<file path="src/rtl/uart_ram_loader_if.sv">
// RAM write-port bundle driven by the UART program loader.
// The loader is the master; the RAM-side mux is the slave.
interface uart_ram_loader_if;
    logic        ram_w_en;
    logic [7:0]  ram_addr;
    logic [15:0] ram_wdata;

    modport master (
        output ram_w_en,
        output ram_addr,
        output ram_wdata
    );

    modport slave (
        input ram_w_en,
        input ram_addr,
        input ram_wdata
    );
endinterface

</file>
<file path="src/rtl/uart_ram_loader.sv">
// UART program loader: assembles big-endian byte pairs into
// 16-bit words and writes them to RAM while holding the core.
module uart_ram_loader #(
    parameter int CLKS_PER_BIT = 104,
    parameter int WORD_COUNT   = 256
) (
    input  logic                clk,
    input  logic                reset,
    input  logic                rx,
    input  logic                load_start,
    uart_ram_loader_if.master   ram,
    output logic                cpu_hold,
    output logic                busy,
    output logic                done,
    output logic                frame_error,
    output logic [8:0]          words_written
);

    localparam int CW = $clog2(CLKS_PER_BIT);
    localparam logic [CW-1:0] HALF = CW'(CLKS_PER_BIT / 2);
    localparam logic [CW-1:0] FULL = CW'(CLKS_PER_BIT - 1);
    localparam logic [8:0]    LAST = 9'(WORD_COUNT - 1);

    typedef enum logic [1:0] {
        RX_IDLE,
        RX_START,
        RX_DATA,
        RX_STOP
    } rx_state_t;

    typedef enum logic [1:0] {
        IDLE,
        LOAD,
        DONE
    } ld_state_t;

    logic          rx_s1, rx_s2, rx_d;
    logic          rx_fall;
    rx_state_t     rx_state_q, rx_state_d;
    logic [CW-1:0] cnt_q, cnt_d;
    logic [2:0]    bit_q, bit_d;
    logic [7:0]    shift_q, shift_d;
    logic          byte_vld_q, byte_vld_d;
    logic          ferr_q, ferr_d;

    ld_state_t     state_q, state_d;
    logic          start_load;
    logic          phase_hi;

    // rx_d holds the previous synchronized level for edge detection
    always_ff @(posedge clk or negedge reset) begin
        if (!reset) begin
            rx_s1 <= 1'b1;
            rx_s2 <= 1'b1;
            rx_d  <= 1'b1;
        end else begin
            rx_s1 <= rx;
            rx_s2 <= rx_s1;
            rx_d  <= rx_s2;
        end
    end

    assign rx_fall = rx_d & ~rx_s2;

    always_ff @(posedge clk or negedge reset) begin
        if (!reset) begin
            rx_state_q <= RX_IDLE;
            cnt_q      <= '0;
            bit_q      <= '0;
            shift_q    <= '0;
            byte_vld_q <= 1'b0;
            ferr_q     <= 1'b0;
        end else begin
            rx_state_q <= rx_state_d;
            cnt_q      <= cnt_d;
            bit_q      <= bit_d;
            shift_q    <= shift_d;
            byte_vld_q <= byte_vld_d;
            ferr_q     <= ferr_d;
        end
    end

    always_comb begin
        rx_state_d = rx_state_q;
        cnt_d      = cnt_q + 1'b1;
        bit_d      = bit_q;
        shift_d    = shift_q;
        byte_vld_d = 1'b0;
        ferr_d     = 1'b0;
        case (rx_state_q)
            RX_IDLE: begin
                cnt_d = '0;
                if (rx_fall)
                    rx_state_d = RX_START;
            end
            RX_START: begin
                if (cnt_q == HALF) begin
                    cnt_d      = '0;
                    bit_d      = '0;
                    rx_state_d = rx_s2 ? RX_IDLE : RX_DATA;
                end
            end
            RX_DATA: begin
                if (cnt_q == FULL) begin
                    cnt_d   = '0;
                    shift_d = {rx_s2, shift_q[7:1]};
                    bit_d   = bit_q + 3'd1;
                    if (bit_q == 3'd7)
                        rx_state_d = RX_STOP;
                end
            end
            RX_STOP: begin
                if (cnt_q == FULL) begin
                    cnt_d      = '0;
                    rx_state_d = RX_IDLE;
                    byte_vld_d = rx_s2;
                    ferr_d     = ~rx_s2;
                end
            end
            default: rx_state_d = RX_IDLE;
        endcase
    end

    always_ff @(posedge clk or negedge reset) begin
        if (!reset)
            state_q <= IDLE;
        else
            state_q <= state_d;
    end

    // Leave LOAD right after the final strobe so the core is
    // released on the cycle following the last RAM write.
    always_comb begin
        state_d    = state_q;
        start_load = 1'b0;
        case (state_q)
            IDLE: begin
                if (load_start) begin
                    start_load = 1'b1;
                    state_d    = LOAD;
                end
            end
            LOAD: begin
                if (ram.ram_w_en && words_written == LAST)
                    state_d = DONE;
            end
            DONE: begin
                if (load_start) begin
                    start_load = 1'b1;
                    state_d    = LOAD;
                end
            end
            default: state_d = IDLE;
        endcase
    end

    always_ff @(posedge clk or negedge reset) begin
        if (!reset) begin
            ram.ram_w_en  <= 1'b0;
            ram.ram_addr  <= '0;
            ram.ram_wdata <= '0;
            words_written <= '0;
            frame_error   <= 1'b0;
            phase_hi      <= 1'b1;
        end else begin
            ram.ram_w_en <= 1'b0;
            if (ram.ram_w_en)
                words_written <= words_written + 9'd1;
            if (start_load) begin
                words_written <= '0;
                ram.ram_addr  <= '0;
                frame_error   <= 1'b0;
                phase_hi      <= 1'b1;
            end else begin
                if (ferr_q) begin
                    frame_error <= 1'b1;
                    phase_hi    <= 1'b1;
                end
                if (state_q == LOAD && byte_vld_q) begin
                    if (phase_hi) begin
                        ram.ram_wdata[15:8] <= shift_q;
                        phase_hi            <= 1'b0;
                    end else begin
                        ram.ram_wdata[7:0] <= shift_q;
                        ram.ram_addr       <= words_written[7:0];
                        ram.ram_w_en       <= 1'b1;
                        phase_hi           <= 1'b1;
                    end
                end
            end
        end
    end

    assign busy     = (state_q == LOAD);
    assign cpu_hold = busy;
    assign done     = (state_q == DONE);

endmodule

</file>
<file path="src/flat_wrapper.sv">
// flat-port wrapper written by rule: the top's interface ports become plain ports
module uart_ram_loader_flat 
#(
    parameter int CLKS_PER_BIT = 104,
    parameter int WORD_COUNT   = 256
)
  (clk, reset, rx, load_start, cpu_hold, busy, done, frame_error, words_written, ram_ram_w_en, ram_ram_addr, ram_ram_wdata);
  uart_ram_loader_if ram_i ();
  input  logic clk;
  input  logic reset;
  input  logic rx;
  input  logic load_start;
  output logic cpu_hold;
  output logic busy;
  output logic done;
  output logic frame_error;
  output logic [8:0] words_written;
  output wire logic [$bits(ram_i.ram_w_en)-1:0] ram_ram_w_en;
  output wire logic [$bits(ram_i.ram_addr)-1:0] ram_ram_addr;
  output wire logic [$bits(ram_i.ram_wdata)-1:0] ram_ram_wdata;
  assign ram_ram_w_en = ram_i.ram_w_en;
  assign ram_ram_addr = ram_i.ram_addr;
  assign ram_ram_wdata = ram_i.ram_wdata;
  uart_ram_loader #(.CLKS_PER_BIT(CLKS_PER_BIT), .WORD_COUNT(WORD_COUNT)) u_core (.clk(clk), .reset(reset), .rx(rx), .load_start(load_start), .ram(ram_i), .cpu_hold(cpu_hold), .busy(busy), .done(done), .frame_error(frame_error), .words_written(words_written));
endmodule
</file>
<file path="config.mk">
export PLATFORM = asap7
export DESIGN_NAME = uart_ram_loader_flat
export DESIGN_NICKNAME = d
export VERILOG_FILES = /design/src/rtl/uart_ram_loader_if.sv /design/src/rtl/uart_ram_loader.sv /design/src/flat_wrapper.sv
export SDC_FILE = /design/constraint.sdc
export NUM_CORES = 1
export LEC_CHECK = 0
export BUFFER_PORTS_ARGS = -buffer_cell BUFx2_ASAP7_75t_R
export CORE_MARGIN = 1
export CORE_UTILIZATION = 30
export CORNER = TC
export CTS_CLUSTER_DIAMETER = 50
export DETAILED_ROUTE_END_ITERATION = 10
export GPL_TIMING_DRIVEN = 0
export PLACE_DENSITY = 0.6
export SYNTH_ARGS = -nofsm -noshare
export SYNTH_HDL_FRONTEND = slang
export SYNTH_SLANG_ARGS = --single-unit
</file>
<file path="constraint.sdc">
# times in ps, capacitances in fF
create_clock -name clk -period 705 [get_ports clk]
set_clock_uncertainty 10 [all_clocks]
set_input_delay 141 -clock clk [delete_from_list [all_inputs] [get_ports clk]]
set_output_delay 141 -clock clk [all_outputs]
set_load 3 [all_outputs]
</file>
; Yosys cells after proc, flatten, opt, wreduce, memory -nomap -nowiden
; Cells that the tools add are included.
[word_totals]
register_bits = 63
latchBits = 0
ram_bits = 0
rom_bits = 0
output_inout_bits = 38
mem_count = 0
[op_classes]
n_addsub = 3
multipliers = 0
div = 0
magnitude_cmp = 0
n_eq_ne = 17
shifts = 0
n_mux = 34
n_bitwise = 4
reduce_logical = 18
[ops]
columns = operator, n
row1 = $mux W8, 3
row2 = $pmux W7 S3, 1
row3 = $mux W9, 2
row4 = $mux W2, 8
row5 = $ne A2 B1 Y1 const B, 8
row6 = $mux W7, 2
row7 = $mux W1, 13
row8 = $add A9 B1 Y9 const B, 1
row9 = $eq A9 B8 Y1 const B, 1
row10 = $reduce_and A3 Y1, 3
row11 = $pmux W2 S4, 1
row12 = $reduce_bool A2 Y1, 4
row13 = $add A7 B1 Y7 const B, 1
row14 = $eq A7 B6 Y1 const B, 1
row15 = $eq A7 B7 Y1 const B, 1
row16 = $eq A2 B2 Y1 const B, 3
row17 = $mux W3, 2
row18 = $pmux W3 S2, 1
row19 = $reduce_and A2 Y1, 3
row20 = $reduce_and A5 Y1, 1
row21 = $eq A2 B1 Y1 const B, 2
row22 = $logic_not A2 Y1, 2
row23 = $pmux W2 S2, 1
row24 = $reduce_or A2 Y1, 2
row25 = other kinds (6), 9

; Logic depth before layout (Yosys ltp)
; Gate-level depths: netlist of run 1.
[logic_depth]
ltp_word = 5
ltp_mapped = 8

; Least setup slack after synthesis of run 1
; Ideal clock, no wire load.
[synth_path]
path_kind = register to output
from = reg u_core.state_q[0]
to = out cpu_hold
arrival_ps = 141.8
required_time_ps = 554.0
slack_ps = 412.2
stages_incl_launch_ff = 4
path_buffers = 1
cell_sequence = DFFASRHQNx1 > INVx1 > AND2x2 > BUFx2
[synth_between]
elab_chain_len = 1
[synth_rtl]
columns = item, line_no
row1 = "start, declared", uart_ram_loader.sv:46  ; ld_state_t state_q, state_d;
row2 = "start signal, assigned", uart_ram_loader.sv:128  ; state_q <= state_d;
row3 = $eq A2 B1 Y1, uart_ram_loader.sv:194  ; assign busy = (state_q == LOAD);
row4 = "end, declared", flat_wrapper.sv:13  ; output logic cpu_hold;
; Every way passes these cells.

; Final worst setup path of run 1
; Same ends and word-level chain as after synthesis.

==> flow_summary.html, run 1 <==
<table>
<tr><th>Metric</th><th>Value</th></tr>
<tr><th colspan="2">Status</th></tr>
<tr><td>Run status</td><td>complete, no violations</td></tr>
<tr><th colspan="2">Global route</th></tr>
<tr><td>First-pass GRT wire length</td><td>1.211 mm</td></tr>
<tr><td>M3 routing resource usage after global routing</td><td>9.718%</td></tr>
<tr><td>Global router's overall resource usage</td><td>4.850%</td></tr>
<tr><td>GR Util M2</td><td>10.38%</td></tr>
<tr><td>Peak-usage layer in the global routing report</td><td>M2</td></tr>
<tr><td>M4 Track Usage GR</td><td>2.031%</td></tr>
<tr><td>Largest net degree at the start of global routing</td><td>64</td></tr>
<tr><td>Via count of the first global-routing pass</td><td>2620</td></tr>
<tr><td>Remaining global-route overflow</td><td>0</td></tr>
<tr><th colspan="2">Worst setup path</th></tr>
<tr><td>Worst Path Arrival</td><td>221 ps</td></tr>
<tr><td>Worst reg-to-reg setup slack</td><td>411 ps</td></tr>
<tr><td>Category of the worst setup path launch point</td><td>flip-flop</td></tr>
<tr><td>Worst-path maximum fanout</td><td>6</td></tr>
<tr><td>Critical path capture point type</td><td>primary output</td></tr>
<tr><td>Startpoint of the worst setup timing path</td><td>u_core.state_q[0]</td></tr>
<tr><td>Worst Setup Path Type</td><td>reg2out</td></tr>
<tr><td>Required arrival time at the worst endpoint</td><td>554 ps</td></tr>
<tr><td>Depth of the worst register-to-register path</td><td>4</td></tr>
<tr><td>Worst reg2reg path endpoint</td><td>u_core.words_written[8]</td></tr>
<tr><td>Launch point of the worst reg-to-reg path</td><td>u_core.words_written[2]</td></tr>
<tr><th colspan="2">Yosys</th></tr>
<tr><td>Synth warn</td><td>1</td></tr>
<tr><td>Gate count after technology mapping</td><td>281</td></tr>
<tr><td>Post-synthesis instance area</td><td>42.63 um^2</td></tr>
<tr><td>Number of synthesized register bits</td><td>63</td></tr>
<tr><td>Avg Inst Size Synth</td><td>0.1517 um^2</td></tr>
<tr><td>Sequential share of the synthesized area</td><td>56.02%</td></tr>
<tr><td>Number of distinct library cells after synthesis</td><td>29</td></tr>
<tr><th colspan="2">Power</th></tr>
<tr><td>Total leakage power</td><td>38.76 nW</td></tr>
<tr><td>Post-layout power</td><td>225.9 uW</td></tr>
<tr><td>Power per cell area</td><td>4236 nW/um^2</td></tr>
<tr><td>Power share of the combinational group</td><td>23.5%</td></tr>
<tr><td>Total net switching power</td><td>75.76 uW</td></tr>
<tr><td>Maximum vdd ir drop</td><td>1212 uV</td></tr>
<tr><td>Clk network pwr share</td><td>36.3%</td></tr>
<tr><td>Internal power component</td><td>150.1 uW</td></tr>
<tr><td>Register share of total power</td><td>40.2%</td></tr>
<tr><td>Switching Fraction</td><td>33.54%</td></tr>
<tr><th colspan="2">Hold path</th></tr>
<tr><td>WHS Endpoint</td><td>u_core.rx_s2</td></tr>
<tr><td>Min-delay worst type</td><td>reg2reg</td></tr>
<tr><td>Worst hold path startpoint</td><td>u_core.rx_s1</td></tr>
<tr><td>Cell count of the worst hold path</td><td>1</td></tr>
<tr><th colspan="2">STA</th></tr>
<tr><td>Post-layout min period</td><td>372.3 ps</td></tr>
<tr><td>Worst Max-Slew Pin Slew</td><td>98.20 ps</td></tr>
<tr><td>Top achievable clock speed</td><td>2686 MHz</td></tr>
<tr><td>Final count of pins violating max slew</td><td>0</td></tr>
<tr><td>Final Hold Violating Endpoints</td><td>0</td></tr>
<tr><td>Final setup violating endpoints</td><td>0</td></tr>
<tr><td>RSZ-0062 raised after global routing</td><td>no</td></tr>
<tr><td>Final cycle utilization of the critical path</td><td>52.80%</td></tr>
<tr><td>Max transition margin</td><td>69.31%</td></tr>
<tr><td>Accumulated negative setup slack</td><td>0 ps</td></tr>
<tr><th colspan="2">Flow run</th></tr>
<tr><td>Number of max-capacitance violations reported</td><td>0</td></tr>
<tr><th colspan="2">CTS</th></tr>
<tr><td>Total number of H-tree levels</td><td>3</td></tr>
<tr><td>Clock slew at the register clock pins of the worst setup and hold paths</td><td>19 ps</td></tr>
<tr><td>Clock insertion delay at the later pin of the skew report</td><td>61 ps</td></tr>
<tr><td>TritonCTS clock tree</td><td>done</td></tr>
<tr><td>Clock sink count</td><td>63</td></tr>
<tr><td>Inserted Clock Buffers</td><td>9</td></tr>
<tr><td>Number of buffers on the longest clock path</td><td>2</td></tr>
<tr><td>Number of hold buffers added after cts</td><td>0</td></tr>
<tr><td>Post_cts resized</td><td>0</td></tr>
<tr><td>Library cell used as clock root buffer</td><td>BUFx4_ASAP7_75t_R</td></tr>
<tr><td>Setup Fix Bufs, Post-CTS</td><td>0</td></tr>
<tr><th colspan="2">Die</th></tr>
<tr><td>Core box area</td><td>137.9 um^2</td></tr>
<tr><td>Die extent in x</td><td>13.92 um</td></tr>
<tr><td>Vertical extent of the die</td><td>13.92 um</td></tr>
<tr><td>Starting density of the core</td><td>30.91%</td></tr>
<tr><td>I/O pins</td><td>42</td></tr>
<tr><td>Rows</td><td>43</td></tr>
<tr><td>Die area</td><td>193.8 um^2</td></tr>
<tr><th colspan="2">Layout</th></tr>
<tr><td>Antenna cells</td><td>0</td></tr>
<tr><td>Final #Nets</td><td>401</td></tr>
<tr><td>Layout overhead on the synthesized area</td><td>25.07%</td></tr>
<tr><td>Final cell area excluding filler cells</td><td>53.32 um^2</td></tr>
<tr><td>Most frequent cells in the layout</td><td>63 x DFFASRHQNx1_ASAP7_75t_R, 63 x TIEHIx1_ASAP7_75t_R, 53 x INVx1_ASAP7_75t_R</td></tr>
<tr><td>Share of final-layout standard cells stronger than drive strength 1</td><td>26.62%</td></tr>
<tr><th colspan="2">Drt</th></tr>
<tr><td>Count of unresolved DRC violations after routing</td><td>0</td></tr>
<tr><td>Number of vias after detailed routing</td><td>2856</td></tr>
<tr><td>Final WL</td><td>735 um</td></tr>
<tr><td>Post-detailed-route wirelength per cell</td><td>1.506 um</td></tr>
<tr><td>Pre-Repair DR Iteration Count</td><td>4</td></tr>
<tr><td>Via density per instance</td><td>5.852</td></tr>
<tr><td>Number of nets still failing antenna checks after routing</td><td>0</td></tr>
<tr><td>Initial detailed-routing violation count</td><td>52</td></tr>
<tr><th colspan="2">Placed design</th></tr>
<tr><td>Detailed placement HPWL</td><td>527.6 um</td></tr>
<tr><td>GP Congestion</td><td>0.5069</td></tr>
<tr><td>Count of input and output buffers</td><td>41</td></tr>
<tr><td>Placement-stage cell area</td><td>50.84 um^2</td></tr>
</table>
## through the flow
| stage | instances | worst slack (ps) | utilization, % | hold WS, ps |
|---|---|---|---|---|
| after floorplan | 343 | 412.2 | - | 36.63 |
| after global placement | 470 | 378.9 | 36.86 | 36.94 |
| after detailed placement | 470 | 377.9 | 36.86 | 37.51 |
| after CTS | 486 | 330.0 | 38.19 | 37.01 |
| after global routing | 488 | 321.6 | 38.66 | 40.65 |
| final | 488 | 332.7 | 38.66 | 36.50 |
## kinds of logic after synthesis
| kind of cell | synth area share, % |
|---|---|
| xor+xnor | 1.505 |
| compound gates | 13.75 |
| simple gates | 21.20 |
| flops | 56.02 |
| other cells | 0.1026 |
| buf+inv | 7.421 |
## worst max-delay path, cell delays in order, from the launching register on
cell	delay, ps
DFFASRHQNx1_ASAP7_75t_R	78
INVx1_ASAP7_75t_R	16
AND2x2_ASAP7_75t_R	26
BUFx2_ASAP7_75t_R	19
BUFx2_ASAP7_75t_R	22
## per-layer routing
layer	up-vias	wire length [um]
M7	-	0
M6	0	0
M5	0	18
M4	36	63
M3	151	369
M2	1572	283
M1	1097	-
## synthesized netlist by cell type
| cell type | number | area (um^2) |
|---|---|---|
| AND2x2_ASAP7_75t_R | 15 | 1.312 |
| AND3x1_ASAP7_75t_R | 11 | 0.9623 |
| AND4x1_ASAP7_75t_R | 15 | 1.531 |
| AND5x1_ASAP7_75t_R | 2 | 0.2333 |
| AO21x1_ASAP7_75t_R | 4 | 0.3499 |
| AO21x2_ASAP7_75t_R | 1 | 0.1021 |
| AO221x1_ASAP7_75t_R | 1 | 0.1458 |
| AO32x1_ASAP7_75t_R | 2 | 0.2333 |
| AOI211x1_ASAP7_75t_R | 1 | 0.1750 |
| AOI21x1_ASAP7_75t_R | 19 | 2.216 |
| AOI22x1_ASAP7_75t_R | 1 | 0.1458 |
| BUFx2_ASAP7_75t_R | 7 | 0.5103 |
| BUFx3_ASAP7_75t_R | 3 | 0.2624 |
| DFFASRHQNx1_ASAP7_75t_R | 63 | 23.88 |
| INVx1_ASAP7_75t_R | 53 | 2.318 |
| INVx3_ASAP7_75t_R | 1 | 0.07290 |
| NAND2x1_ASAP7_75t_R | 19 | 1.662 |
| NOR2x1_ASAP7_75t_R | 6 | 0.5249 |
| OA211x2_ASAP7_75t_R | 1 | 0.1166 |
| OA21x2_ASAP7_75t_R | 9 | 0.9185 |
| OA22x2_ASAP7_75t_R | 2 | 0.2916 |
| OAI21x1_ASAP7_75t_R | 10 | 1.166 |
| OR2x2_ASAP7_75t_R | 5 | 0.4374 |
| OR3x1_ASAP7_75t_R | 16 | 1.400 |
| OR4x1_ASAP7_75t_R | 5 | 0.5103 |
| OR5x1_ASAP7_75t_R | 4 | 0.4666 |
| TIEHIx1_ASAP7_75t_R | 1 | 0.04374 |
| XNOR2x2_ASAP7_75t_R | 3 | 0.4811 |
| XOR2x2_ASAP7_75t_R | 1 | 0.1604 |
## registers in the layout, indices dropped and copies added (netlist names), 2 cells and up
signal                cells
u_core.bit_q              3
u_core.cnt_q              7
u_core.ram.ram_addr       8
u_core.ram.ram_wdata     16
u_core.rx_state_q         2
u_core.shift_q            8
u_core.state_q            2
u_core.words_written      9
## power groups by stage
stage	clock network, mW	registers, mW	logic, mW
after floorplan	0	0.0915	0.0434
after global placement	0	0.0928	0.0513
after detailed placement	0	0.0930	0.0518
after CTS	0.0840	0.0909	0.0520
after global routing	0.0870	0.0917	0.0557
final	0.0820	0.0909	0.0530
## worst max-delay path by stage
stage | end | cells past startpoint
2_1_floorplan | cpu_hold | 3
3_3_place_gp | u_core.rx_s2 | 1
3_5_place_dp | u_core.phase_hi | 1
4_1_cts | cpu_hold | 4
5_1_grt | cpu_hold | 4
6_report | cpu_hold | 4
## final cells by class
type	count	area, um^2
clock buffer	15	1.750
tap	86	2.508
buffer	10	0.7727
fill	696	84.61
sequential	63	23.88
clock inverter	1	0.08748
timing repair buffer	43	3.630
multi-input combinational	153	15.54
tie	63	2.756
inverter	54	2.391
Power figures use the tool's default switching activity.
==> run 2: changes to the inputs <==
--- a/config.mk
+++ b/config.mk
@@ -5,6 +5,7 @@
 export SDC_FILE = /design/constraint.sdc
 export NUM_CORES = 1
 export LEC_CHECK = 0
+export ABC_AREA = 1
 export BUFFER_PORTS_ARGS = -buffer_cell BUFx2_ASAP7_75t_R
 export CORE_MARGIN = 1
 export CORE_UTILIZATION = 30
@@ -12,7 +13,7 @@
 export CTS_CLUSTER_DIAMETER = 50
 export DETAILED_ROUTE_END_ITERATION = 10
 export GPL_TIMING_DRIVEN = 0
-export PLACE_DENSITY = 0.6
+export PLACE_DENSITY = 0.61
 export SYNTH_ARGS = -nofsm -noshare
 export SYNTH_HDL_FRONTEND = slang
 export SYNTH_SLANG_ARGS = --single-unit
==> constraint.sdc (replaced) <==
# times in ps, capacitances in fF
create_clock -name clk -period 300 [get_ports clk]
set_clock_uncertainty 10 [all_clocks]
set_input_delay 60 -clock clk [delete_from_list [all_inputs] [get_ports clk]]
set_output_delay 60 -clock clk [all_outputs]
set_load 3 [all_outputs]
==> run 2 against run 1 <==
  * Die area grew 5.0%
  * Largest power group is now clock
  * Sequential share of layout area shrank 1.8 points
  * Global-route usage is essentially flat
==> flow_summary.html, run 2 <==
<table>
<tr><th>Metric</th><th>Value</th></tr>
<tr><th colspan="2">Status</th></tr>
<tr><td>Run status</td><td>complete, no violations</td></tr>
<tr><th colspan="2">Yosys</th></tr>
<tr><td>Portion of synthesized cell area occupied by the leading cell type</td><td>52.92%</td></tr>
<tr><td>Fraction of registers with async set/reset</td><td>100.0%</td></tr>
<tr><td>Most used DFF post-synth</td><td>DFFASRHQNx1_ASAP7_75t_R</td></tr>
<tr><td>Cell type with the highest aggregate area in the netlist</td><td>DFFASRHQNx1_ASAP7_75t_R</td></tr>
<tr><td>Synth warn</td><td>1</td></tr>
<tr><td>Cell types occupying the most area after synthesis</td><td>DFFASRHQNx1_ASAP7_75t_R 53%, INVx1_ASAP7_75t_R 6.2%, AO21x1_ASAP7_75t_R 5.8%, NOR2x1_ASAP7_75t_R 5.4%, AND3x1_ASAP7_75t_R 4.1%</td></tr>
<tr><td>Cell with the most instances after synthesis</td><td>INVx1_ASAP7_75t_R</td></tr>
<tr><td>Number of distinct library cells after synthesis</td><td>33</td></tr>
<tr><td>Post-synthesis instance area</td><td>45.13 um^2</td></tr>
<tr><td>Sequential share of the synthesized area</td><td>52.92%</td></tr>
<tr><td>Number of synthesized register bits</td><td>63</td></tr>
<tr><td>List of most frequent post-synthesis cells</td><td>64 x INVx1_ASAP7_75t_R, 63 x DFFASRHQNx1_ASAP7_75t_R, 30 x AO21x1_ASAP7_75t_R, 28 x NOR2x1_ASAP7_75t_R, 21 x AND3x1_ASAP7_75t_R</td></tr>
<tr><td>Gate count after technology mapping</td><td>305</td></tr>
<tr><td>Avg Inst Size Synth</td><td>0.1480 um^2</td></tr>
<tr><th colspan="2">Drt</th></tr>
<tr><td>Count of unresolved DRC violations after routing</td><td>0</td></tr>
<tr><td>Via density per instance</td><td>5.400</td></tr>
<tr><td>Number of nets still failing antenna checks after routing</td><td>0</td></tr>
<tr><td>Final WL</td><td>746 um</td></tr>
<tr><td>Number of vias after detailed routing</td><td>2792</td></tr>
<tr><td>Initial detailed-routing violation count</td><td>30</td></tr>
<tr><td>Pre-Repair DR Iteration Count</td><td>3</td></tr>
<tr><td>Post-detailed-route wirelength per cell</td><td>1.443 um</td></tr>
<tr><th colspan="2">Worst setup path</th></tr>
<tr><td>Top Family by Delay on Critical Path</td><td>flip-flops</td></tr>
<tr><td>Cells along the critical path</td><td>INVx2 &gt; NOR2x2 &gt; BUFx2 &gt; BUFx2</td></tr>
<tr><td>Critical Path Slowest Stage Cell</td><td>DFFASRHQNx1_ASAP7_75t_R</td></tr>
<tr><td>Worst-path maximum fanout</td><td>5</td></tr>
<tr><td>WP buf/inv</td><td>3</td></tr>
<tr><td>Most frequent cell on the critical path</td><td>BUFx2_ASAP7_75t_R</td></tr>
<tr><td>Required arrival time at the worst endpoint</td><td>230 ps</td></tr>
<tr><td>Category of the worst setup path launch point</td><td>flip-flop</td></tr>
<tr><td>Worst Path Arrival</td><td>217 ps</td></tr>
<tr><td>Critical path capture point type</td><td>primary output</td></tr>
<tr><td>Worst Setup Path Type</td><td>reg2out</td></tr>
<tr><td>Critical Path Max Stage Delay</td><td>74 ps</td></tr>
<tr><th colspan="2">Layout</th></tr>
<tr><td>Final #Nets</td><td>426</td></tr>
<tr><td>Utilization after layout</td><td>37.50%</td></tr>
<tr><td>Commonest non-fill, non-tap cell in the layout</td><td>INVx1_ASAP7_75t_R</td></tr>
<tr><td>Final Non-Filler Cells</td><td>517</td></tr>
<tr><td>Number of flip-flops in the largest register</td><td>16</td></tr>
<tr><td>Layout overhead on the synthesized area</td><td>23.23%</td></tr>
<tr><td>Most flops, register</td><td>u_core.ram.ram_wdata</td></tr>
<tr><td>Share of final-layout standard cells stronger than drive strength 1</td><td>26.00%</td></tr>
<tr><td>Antenna cells</td><td>0</td></tr>
<tr><td>Filler cell count in the final layout</td><td>734</td></tr>
<tr><td>Most frequent cells in the layout</td><td>64 x INVx1_ASAP7_75t_R, 63 x DFFASRHQNx1_ASAP7_75t_R, 63 x TIEHIx1_ASAP7_75t_R</td></tr>
<tr><td>Largest regs</td><td>u_core.ram.ram_wdata x16, u_core.words_written x9</td></tr>
<tr><th colspan="2">Placed design</th></tr>
<tr><td>GP Congestion</td><td>0.5244</td></tr>
<tr><td>Detailed placement HPWL</td><td>549.6 um</td></tr>
<tr><td>Count of input and output buffers</td><td>41</td></tr>
<tr><td>Placed cell count</td><td>498</td></tr>
<tr><th colspan="2">Global route</th></tr>
<tr><td>Global router's overall resource usage</td><td>4.870%</td></tr>
<tr><td>Largest net degree at the start of global routing</td><td>64</td></tr>
<tr><td>First-pass GRT wire length</td><td>1.297 mm</td></tr>
<tr><td>Via count of the first global-routing pass</td><td>2800</td></tr>
<tr><td>Remaining global-route overflow</td><td>0</td></tr>
<tr><th colspan="2">CTS</th></tr>
<tr><td>Total number of H-tree levels</td><td>3</td></tr>
<tr><td>Number of buffers on the longest clock path</td><td>2</td></tr>
<tr><td>Post_cts resized</td><td>0</td></tr>
<tr><td>Inserted Clock Buffers</td><td>9</td></tr>
<tr><td>Clock slew at the register clock pins of the worst setup and hold paths</td><td>20 ps</td></tr>
<tr><td>Clock sink count</td><td>63</td></tr>
<tr><td>Clock insertion delay at the later pin of the skew report</td><td>62 ps</td></tr>
<tr><td>TritonCTS clock tree</td><td>done</td></tr>
<tr><td>Library cell used as clock root buffer</td><td>BUFx4_ASAP7_75t_R</td></tr>
<tr><th colspan="2">Die</th></tr>
<tr><td>Die area</td><td>203.5 um^2</td></tr>
<tr><td>Vertical extent of the die</td><td>14.26 um</td></tr>
<tr><td>Starting density of the core</td><td>30.43%</td></tr>
<tr><td>Rows</td><td>45</td></tr>
<tr><td>Die extent in x</td><td>14.26 um</td></tr>
<tr><td>Core box area</td><td>148.3 um^2</td></tr>
<tr><td>I/O pins</td><td>42</td></tr>
<tr><th colspan="2">STA</th></tr>
<tr><td>Post-layout min period</td><td>287.0 ps</td></tr>
<tr><td>Worst Max-Slew Pin Slew</td><td>287.5 ps</td></tr>
<tr><td>RSZ-0062 raised after global routing</td><td>no</td></tr>
<tr><td>Final setup violating endpoints</td><td>0</td></tr>
<tr><td>Top achievable clock speed</td><td>3484 MHz</td></tr>
<tr><td>Final Hold Violating Endpoints</td><td>0</td></tr>
<tr><td>Final cycle utilization of the critical path</td><td>95.68%</td></tr>
<tr><td>Final count of pins violating max slew</td><td>0</td></tr>
<tr><td>Max transition margin</td><td>10.15%</td></tr>
<tr><td>Accumulated negative setup slack</td><td>0 ps</td></tr>
<tr><th colspan="2">Power</th></tr>
<tr><td>Maximum vdd ir drop</td><td>1999 uV</td></tr>
<tr><td>Internal power component</td><td>320.2 uW</td></tr>
<tr><td>Total leakage power</td><td>40.82 nW</td></tr>
<tr><td>Power share of the combinational group</td><td>23.5%</td></tr>
<tr><td>Switching Fraction</td><td>35.78%</td></tr>
<tr><td>Power per cell area</td><td>8968 nW/um^2</td></tr>
<tr><td>Clk network pwr share</td><td>40.3%</td></tr>
<tr><td>Register share of total power</td><td>36.3%</td></tr>
<tr><td>Total net switching power</td><td>178.5 uW</td></tr>
<tr><td>Post-layout power</td><td>498.7 uW</td></tr>
<tr><th colspan="2">Flow run</th></tr>
<tr><td>Number of max-capacitance violations reported</td><td>0</td></tr>
<tr><th colspan="2">Hold path</th></tr>
<tr><td>Min-delay worst type</td><td>in2reg</td></tr>
</table>
[run 2: changes by cell type after synthesis, sizes merged, moves of 11 or more]
cell   before  now
NOR2        6   33
AOI21      19    8
AND3       11   22
INV        54   73
AO21        5   32
AND4       15    2
OR3        16    2
[run 2: routing by layer]
metal / up-vias / track usage [%] / wire length [um]
M5: 0 / 1.415 / 19
M4: 29 / 2.103 / 43
M1: 1121 / - / -
M6: 0 / 0 / 0
M3: 97 / 9.290 / 363
M2: 1545 / 11.06 / 319
M7: - / 0 / 0
[run 2: worst paths after layout]
path | start | endpoint | slack [ps] | cells after the start
setup / recovery | u_core.state_q[1] | cpu_hold | 13 | 4
hold / removal | load_start | u_core.state_q[1] | 11 | 3
setup reg to reg | u_core.cnt_q[4] | u_core.rx_state_q[0] | 30 | 7
hold reg to reg | u_core.rx_s1 | u_core.rx_s2 | 34 | 1
max in group asynchronous | reset | u_core.rx_s1 | 120 | 1
min in group asynchronous | reset | u_core.ram.ram_addr[5] | 39 | 1
[run 2: stage by stage]
step / area (um^2) / hold WS [ps] / worst slack (ps)
after detailed placement: 53.45 / 37.58 / 34.45
final: 55.61 / 11.42 / 12.95
after global placement: 53.45 / 37.74 / 35.07
after global routing: 55.61 / 7.012 / 2.176
after CTS: 55.45 / 3.284 / 7.541
after floorplan: 47.84 / 23.33 / 47.95
[run 2: what timing repair did]
action,4_1_cts,5_1_grt
setup buffers,0,1
setup endpoints to repair,0,1
hold buffers,1,1
endpoints found under the hold margin,1,1
[run 2: layout make-up]
| cell class | count | area, um^2 | share of cell area [%] |
|---|---|---|---|
| Multi-Input combinational cell | 162 | 16.97 | 30.52 |
| Tap cell | 90 | 2.624 | 4.719 |
| Tie cell | 63 | 2.756 | 4.955 |
| Timing Repair Buffer | 44 | 3.222 | 5.794 |
| Buffer | 6 | 0.8311 | 1.494 |
| Inverter | 73 | 3.397 | 6.109 |
| Clock buffer | 15 | 1.852 | 3.330 |
| Clock inverter | 1 | 0.07290 | 0.1311 |
| Sequential cell | 63 | 23.88 | 42.95 |
[run 2: power groups by stage]
stage               Combinational, mW  Sequential (mW)  Clock (mW)
floorplan                       0.100            0.184           0
global placement                0.117            0.185           0
detailed placement              0.117            0.185           0
CTS                             0.117            0.181       0.205
global route                    0.125            0.182       0.215
finish                          0.117            0.181       0.201
[run 2: cell families after synthesis]
kind of cell | share of synthesized area [%]
DFF | 52.92
other | 0.09693
AOI/OAI and AO/OA | 15.41
and+or+nand+nor | 21.49
buffers and inverters | 9.370
xor gates and xnor gates | 0.7108
[run 2: worst reg2reg max path, stage delays in order (launching register included)]
cell and delay, ps:
DFFASRHQNx1_ASAP7_75t_R 82, INVx3_ASAP7_75t_R 23, NOR2x2_ASAP7_75t_R 15, NAND2x2_ASAP7_75t_R 18
NOR2x2_ASAP7_75t_R 28, NAND3x2_ASAP7_75t_R 27, OAI21x1_ASAP7_75t_R 15, XOR2x2_ASAP7_75t_R 34
==> run 3: changes to the inputs <==
--- a/config.mk
+++ b/config.mk
@@ -6,14 +6,14 @@
 export NUM_CORES = 1
 export LEC_CHECK = 0
 export ABC_AREA = 1
-export BUFFER_PORTS_ARGS = -buffer_cell BUFx2_ASAP7_75t_R
 export CORE_MARGIN = 1
 export CORE_UTILIZATION = 30
 export CORNER = TC
 export CTS_CLUSTER_DIAMETER = 50
 export DETAILED_ROUTE_END_ITERATION = 10
+export DONT_BUFFER_PORTS = 1
 export GPL_TIMING_DRIVEN = 0
-export PLACE_DENSITY = 0.61
+export PLACE_DENSITY = 0.59
 export SYNTH_ARGS = -nofsm -noshare
 export SYNTH_HDL_FRONTEND = slang
 export SYNTH_SLANG_ARGS = --single-unit
==> run 3 against run 2 <==
  * Count of clock-buffer cells in the layout decreased by 3
  * Critical path depth decreased by 1
  * Register-to-register slack worse by 4 ps
  * Utilization down 2.0 points
  * First-iteration DRC count rose to 2.6 times the previous value
  * Non-clock buffer count decreased by 39
==> flow_summary.html, run 3 (synthesis results as in run 2) <==
<table>
<tr><th>Metric</th><th>Value</th></tr>
<tr><th colspan="2">Status</th></tr>
<tr><td>Run status</td><td>complete, no violations</td></tr>
<tr><th colspan="2">Placed design</th></tr>
<tr><td>GP Congestion</td><td>0.5201</td></tr>
<tr><td>Placed cell count</td><td>457</td></tr>
<tr><td>Detailed placement HPWL</td><td>555.1 um</td></tr>
<tr><td>Post-Place Worst Slack</td><td>30.93 ps</td></tr>
<tr><td>Placement-stage cell area</td><td>50.46 um^2</td></tr>
<tr><td>Count of input and output buffers</td><td>0</td></tr>
<tr><th colspan="2">Power</th></tr>
<tr><td>Maximum vdd ir drop</td><td>2680 uV</td></tr>
<tr><td>Total leakage power</td><td>35.50 nW</td></tr>
<tr><td>Power per cell area</td><td>9127 nW/um^2</td></tr>
<tr><td>Post-layout power</td><td>480.0 uW</td></tr>
<tr><th colspan="2">Worst setup path</th></tr>
<tr><td>Critical path capture point type</td><td>primary output</td></tr>
<tr><td>Required arrival time at the worst endpoint</td><td>230 ps</td></tr>
<tr><td>Worst Path Arrival</td><td>211 ps</td></tr>
<tr><td>Category of the worst setup path launch point</td><td>flip-flop</td></tr>
<tr><td>Worst Setup Path Type</td><td>reg2out</td></tr>
<tr><td>Worst-path maximum fanout</td><td>5</td></tr>
<tr><td>Critical Path Max Stage Delay</td><td>76 ps</td></tr>
<tr><td>Cells along the critical path</td><td>INVx2 &gt; NOR2x2 &gt; BUFx2</td></tr>
<tr><td>Critical Path Slowest Stage Cell</td><td>DFFASRHQNx1_ASAP7_75t_R</td></tr>
<tr><th colspan="2">Layout</th></tr>
<tr><td>Number of flip-flops in the largest register</td><td>16</td></tr>
<tr><td>Final Non-Filler Cells</td><td>476</td></tr>
<tr><td>Register cell area after layout</td><td>23.88 um^2</td></tr>
<tr><td>Final cell area excluding filler cells</td><td>52.59 um^2</td></tr>
<tr><td>Most frequent cells in the layout</td><td>64 x INVx1_ASAP7_75t_R, 63 x DFFASRHQNx1_ASAP7_75t_R, 63 x TIEHIx1_ASAP7_75t_R</td></tr>
<tr><td>Filler cell count in the final layout</td><td>688</td></tr>
<tr><td>Utilization after layout</td><td>35.47%</td></tr>
<tr><td>Layout overhead on the synthesized area</td><td>16.54%</td></tr>
<tr><td>Antenna cells</td><td>0</td></tr>
<tr><td>Most flops, register</td><td>u_core.ram.ram_wdata</td></tr>
<tr><td>Final #Nets</td><td>387</td></tr>
<tr><td>Share of final-layout standard cells stronger than drive strength 1</td><td>18.13%</td></tr>
<tr><td>Commonest non-fill, non-tap cell in the layout</td><td>INVx1_ASAP7_75t_R</td></tr>
<tr><td>Largest regs</td><td>u_core.ram.ram_wdata x16, u_core.words_written x9</td></tr>
<tr><td>Total area of multi-input combinational cells</td><td>16.97 um^2</td></tr>
<tr><th colspan="2">CTS</th></tr>
<tr><td>TritonCTS clock tree</td><td>done</td></tr>
<tr><td>Clock slew at the register clock pins of the worst setup and hold paths</td><td>20 ps</td></tr>
<tr><td>Number of hold buffers added after cts</td><td>5</td></tr>
<tr><td>Number of buffers on the longest clock path</td><td>2</td></tr>
<tr><td>Total number of H-tree levels</td><td>3</td></tr>
<tr><td>Library cell used as clock root buffer</td><td>BUFx4_ASAP7_75t_R</td></tr>
<tr><td>Setup Fix Bufs, Post-CTS</td><td>0</td></tr>
<tr><td>Inserted Clock Buffers</td><td>9</td></tr>
<tr><td>Clock sink count</td><td>63</td></tr>
<tr><td>Clock insertion delay at the later pin of the skew report</td><td>63 ps</td></tr>
<tr><th colspan="2">STA</th></tr>
<tr><td>Hold_ws</td><td>4.256 ps</td></tr>
<tr><td>Post-layout min period</td><td>280.9 ps</td></tr>
<tr><td>Max transition margin</td><td>60.91%</td></tr>
<tr><td>RSZ-0062 raised after global routing</td><td>no</td></tr>
<tr><td>Final cycle utilization of the critical path</td><td>93.62%</td></tr>
<tr><td>Accumulated negative setup slack</td><td>0 ps</td></tr>
<tr><td>Final Hold Violating Endpoints</td><td>0</td></tr>
<tr><td>Worst Max-Slew Pin Slew</td><td>125.1 ps</td></tr>
<tr><td>Final count of pins violating max slew</td><td>0</td></tr>
<tr><td>Top achievable clock speed</td><td>3561 MHz</td></tr>
<tr><td>Final setup violating endpoints</td><td>0</td></tr>
<tr><td>Setup WS post-layout</td><td>19.15 ps</td></tr>
<tr><th colspan="2">Flow run</th></tr>
<tr><td>Number of max-capacitance violations reported</td><td>0</td></tr>
<tr><th colspan="2">Drt</th></tr>
<tr><td>Wl on M2</td><td>300 um</td></tr>
<tr><td>Post-detailed-route wirelength per cell</td><td>1.637 um</td></tr>
<tr><td>Total M4 wirelength after detailed routing</td><td>68 um</td></tr>
<tr><td>Initial detailed-routing violation count</td><td>77</td></tr>
<tr><td>Final WL</td><td>779 um</td></tr>
<tr><td>M3 routed WL</td><td>391 um</td></tr>
<tr><td>Number of vias after detailed routing</td><td>2721</td></tr>
<tr><td>Count of unresolved DRC violations after routing</td><td>0</td></tr>
<tr><td>Number of nets still failing antenna checks after routing</td><td>0</td></tr>
<tr><td>Via density per instance</td><td>5.716</td></tr>
<tr><td>Pre-Repair DR Iteration Count</td><td>4</td></tr>
<tr><th colspan="2">Die</th></tr>
<tr><td>Starting density of the core</td><td>30.43%</td></tr>
<tr><td>Core box area</td><td>148.3 um^2</td></tr>
<tr><td>Rows</td><td>45</td></tr>
<tr><td>Die extent in x</td><td>14.26 um</td></tr>
<tr><td>Die area</td><td>203.5 um^2</td></tr>
<tr><td>Vertical extent of the die</td><td>14.26 um</td></tr>
<tr><td>I/O pins</td><td>42</td></tr>
<tr><th colspan="2">Global route</th></tr>
<tr><td>Largest net degree at the start of global routing</td><td>64</td></tr>
<tr><td>Remaining global-route overflow</td><td>0</td></tr>
<tr><td>First-pass GRT wire length</td><td>1.272 mm</td></tr>
<tr><td>Via count of the first global-routing pass</td><td>2578</td></tr>
<tr><td>Global router's overall resource usage</td><td>4.900%</td></tr>
<tr><th colspan="2">Hold path</th></tr>
<tr><td>Min-delay worst type</td><td>in2reg</td></tr>
</table>
## run 3: cell types whose count changed in the layout (fill, tap and decap cells not counted)
cell	previous run	this run
BUFx10_ASAP7_75t_R	3	2
BUFx2_ASAP7_75t_R	46	5
BUFx3_ASAP7_75t_R	2	1
BUFx8_ASAP7_75t_R	1	2
INVx4_ASAP7_75t_R	1	2
## run 3: path summary, 6_finish.rpt
check / slack [ps] / cells past startpoint / startpoint / to
max reg2reg: 26 / 7 / u_core.cnt_q[4] / u_core.rx_state_q[0]
min in group asynchronous: 5 / 2 / reset / u_core.cnt_q[6]
min: 4 / 2 / rx / u_core.rx_s1
min reg2reg: 36 / 1 / u_core.rx_s1 / u_core.rx_s2
max in group asynchronous: 201 / 2 / reset / u_core.rx_d
max: 19 / 3 / u_core.state_q[1] / cpu_hold
## run 3: final cells by class
| cell class | count | share of cell area [%] |
|---|---|---|
| buffer | 6 | 1.580 |
| clock buffer | 12 | 2.856 |
| clock inverter | 2 | 0.3050 |
| inverter | 73 | 6.460 |
| multi-input combinational | 162 | 32.27 |
| sequential | 63 | 45.41 |
| tap | 90 | 4.990 |
| tie | 63 | 5.240 |
| timing repair buffer | 5 | 0.8872 |
## run 3: per-layer routing
layer | up-vias | GRT usage, % | share of wire, %
M1 | 1041 | - | -
M2 | 1522 | 10.18 | 39
M3 | 125 | 9.791 | 50
M4 | 33 | 2.715 | 8.7
M5 | 0 | 1.275 | 2.4
M6 | 0 | 0 | 0
M7 | - | 0 | 0
## run 3: power breakdown
part	internal, mW	leakage (nW)	switching (mW)	total (mW)
Combinational	0.0398	24.2	0.0766	0.116
Sequential	0.165	9.20	0.0161	0.181
Clock	0.0955	2.11	0.0874	0.183
Total	0.300	35.5	0.180	0.480
## run 3: worst max-delay path: cells and delay by family (launching register included)
kind | cells | cell delay [ps]
flip-flops | 1 | 76
AND/OR/NAND/NOR | 1 | 21
buffers and inverters | 2 | 50
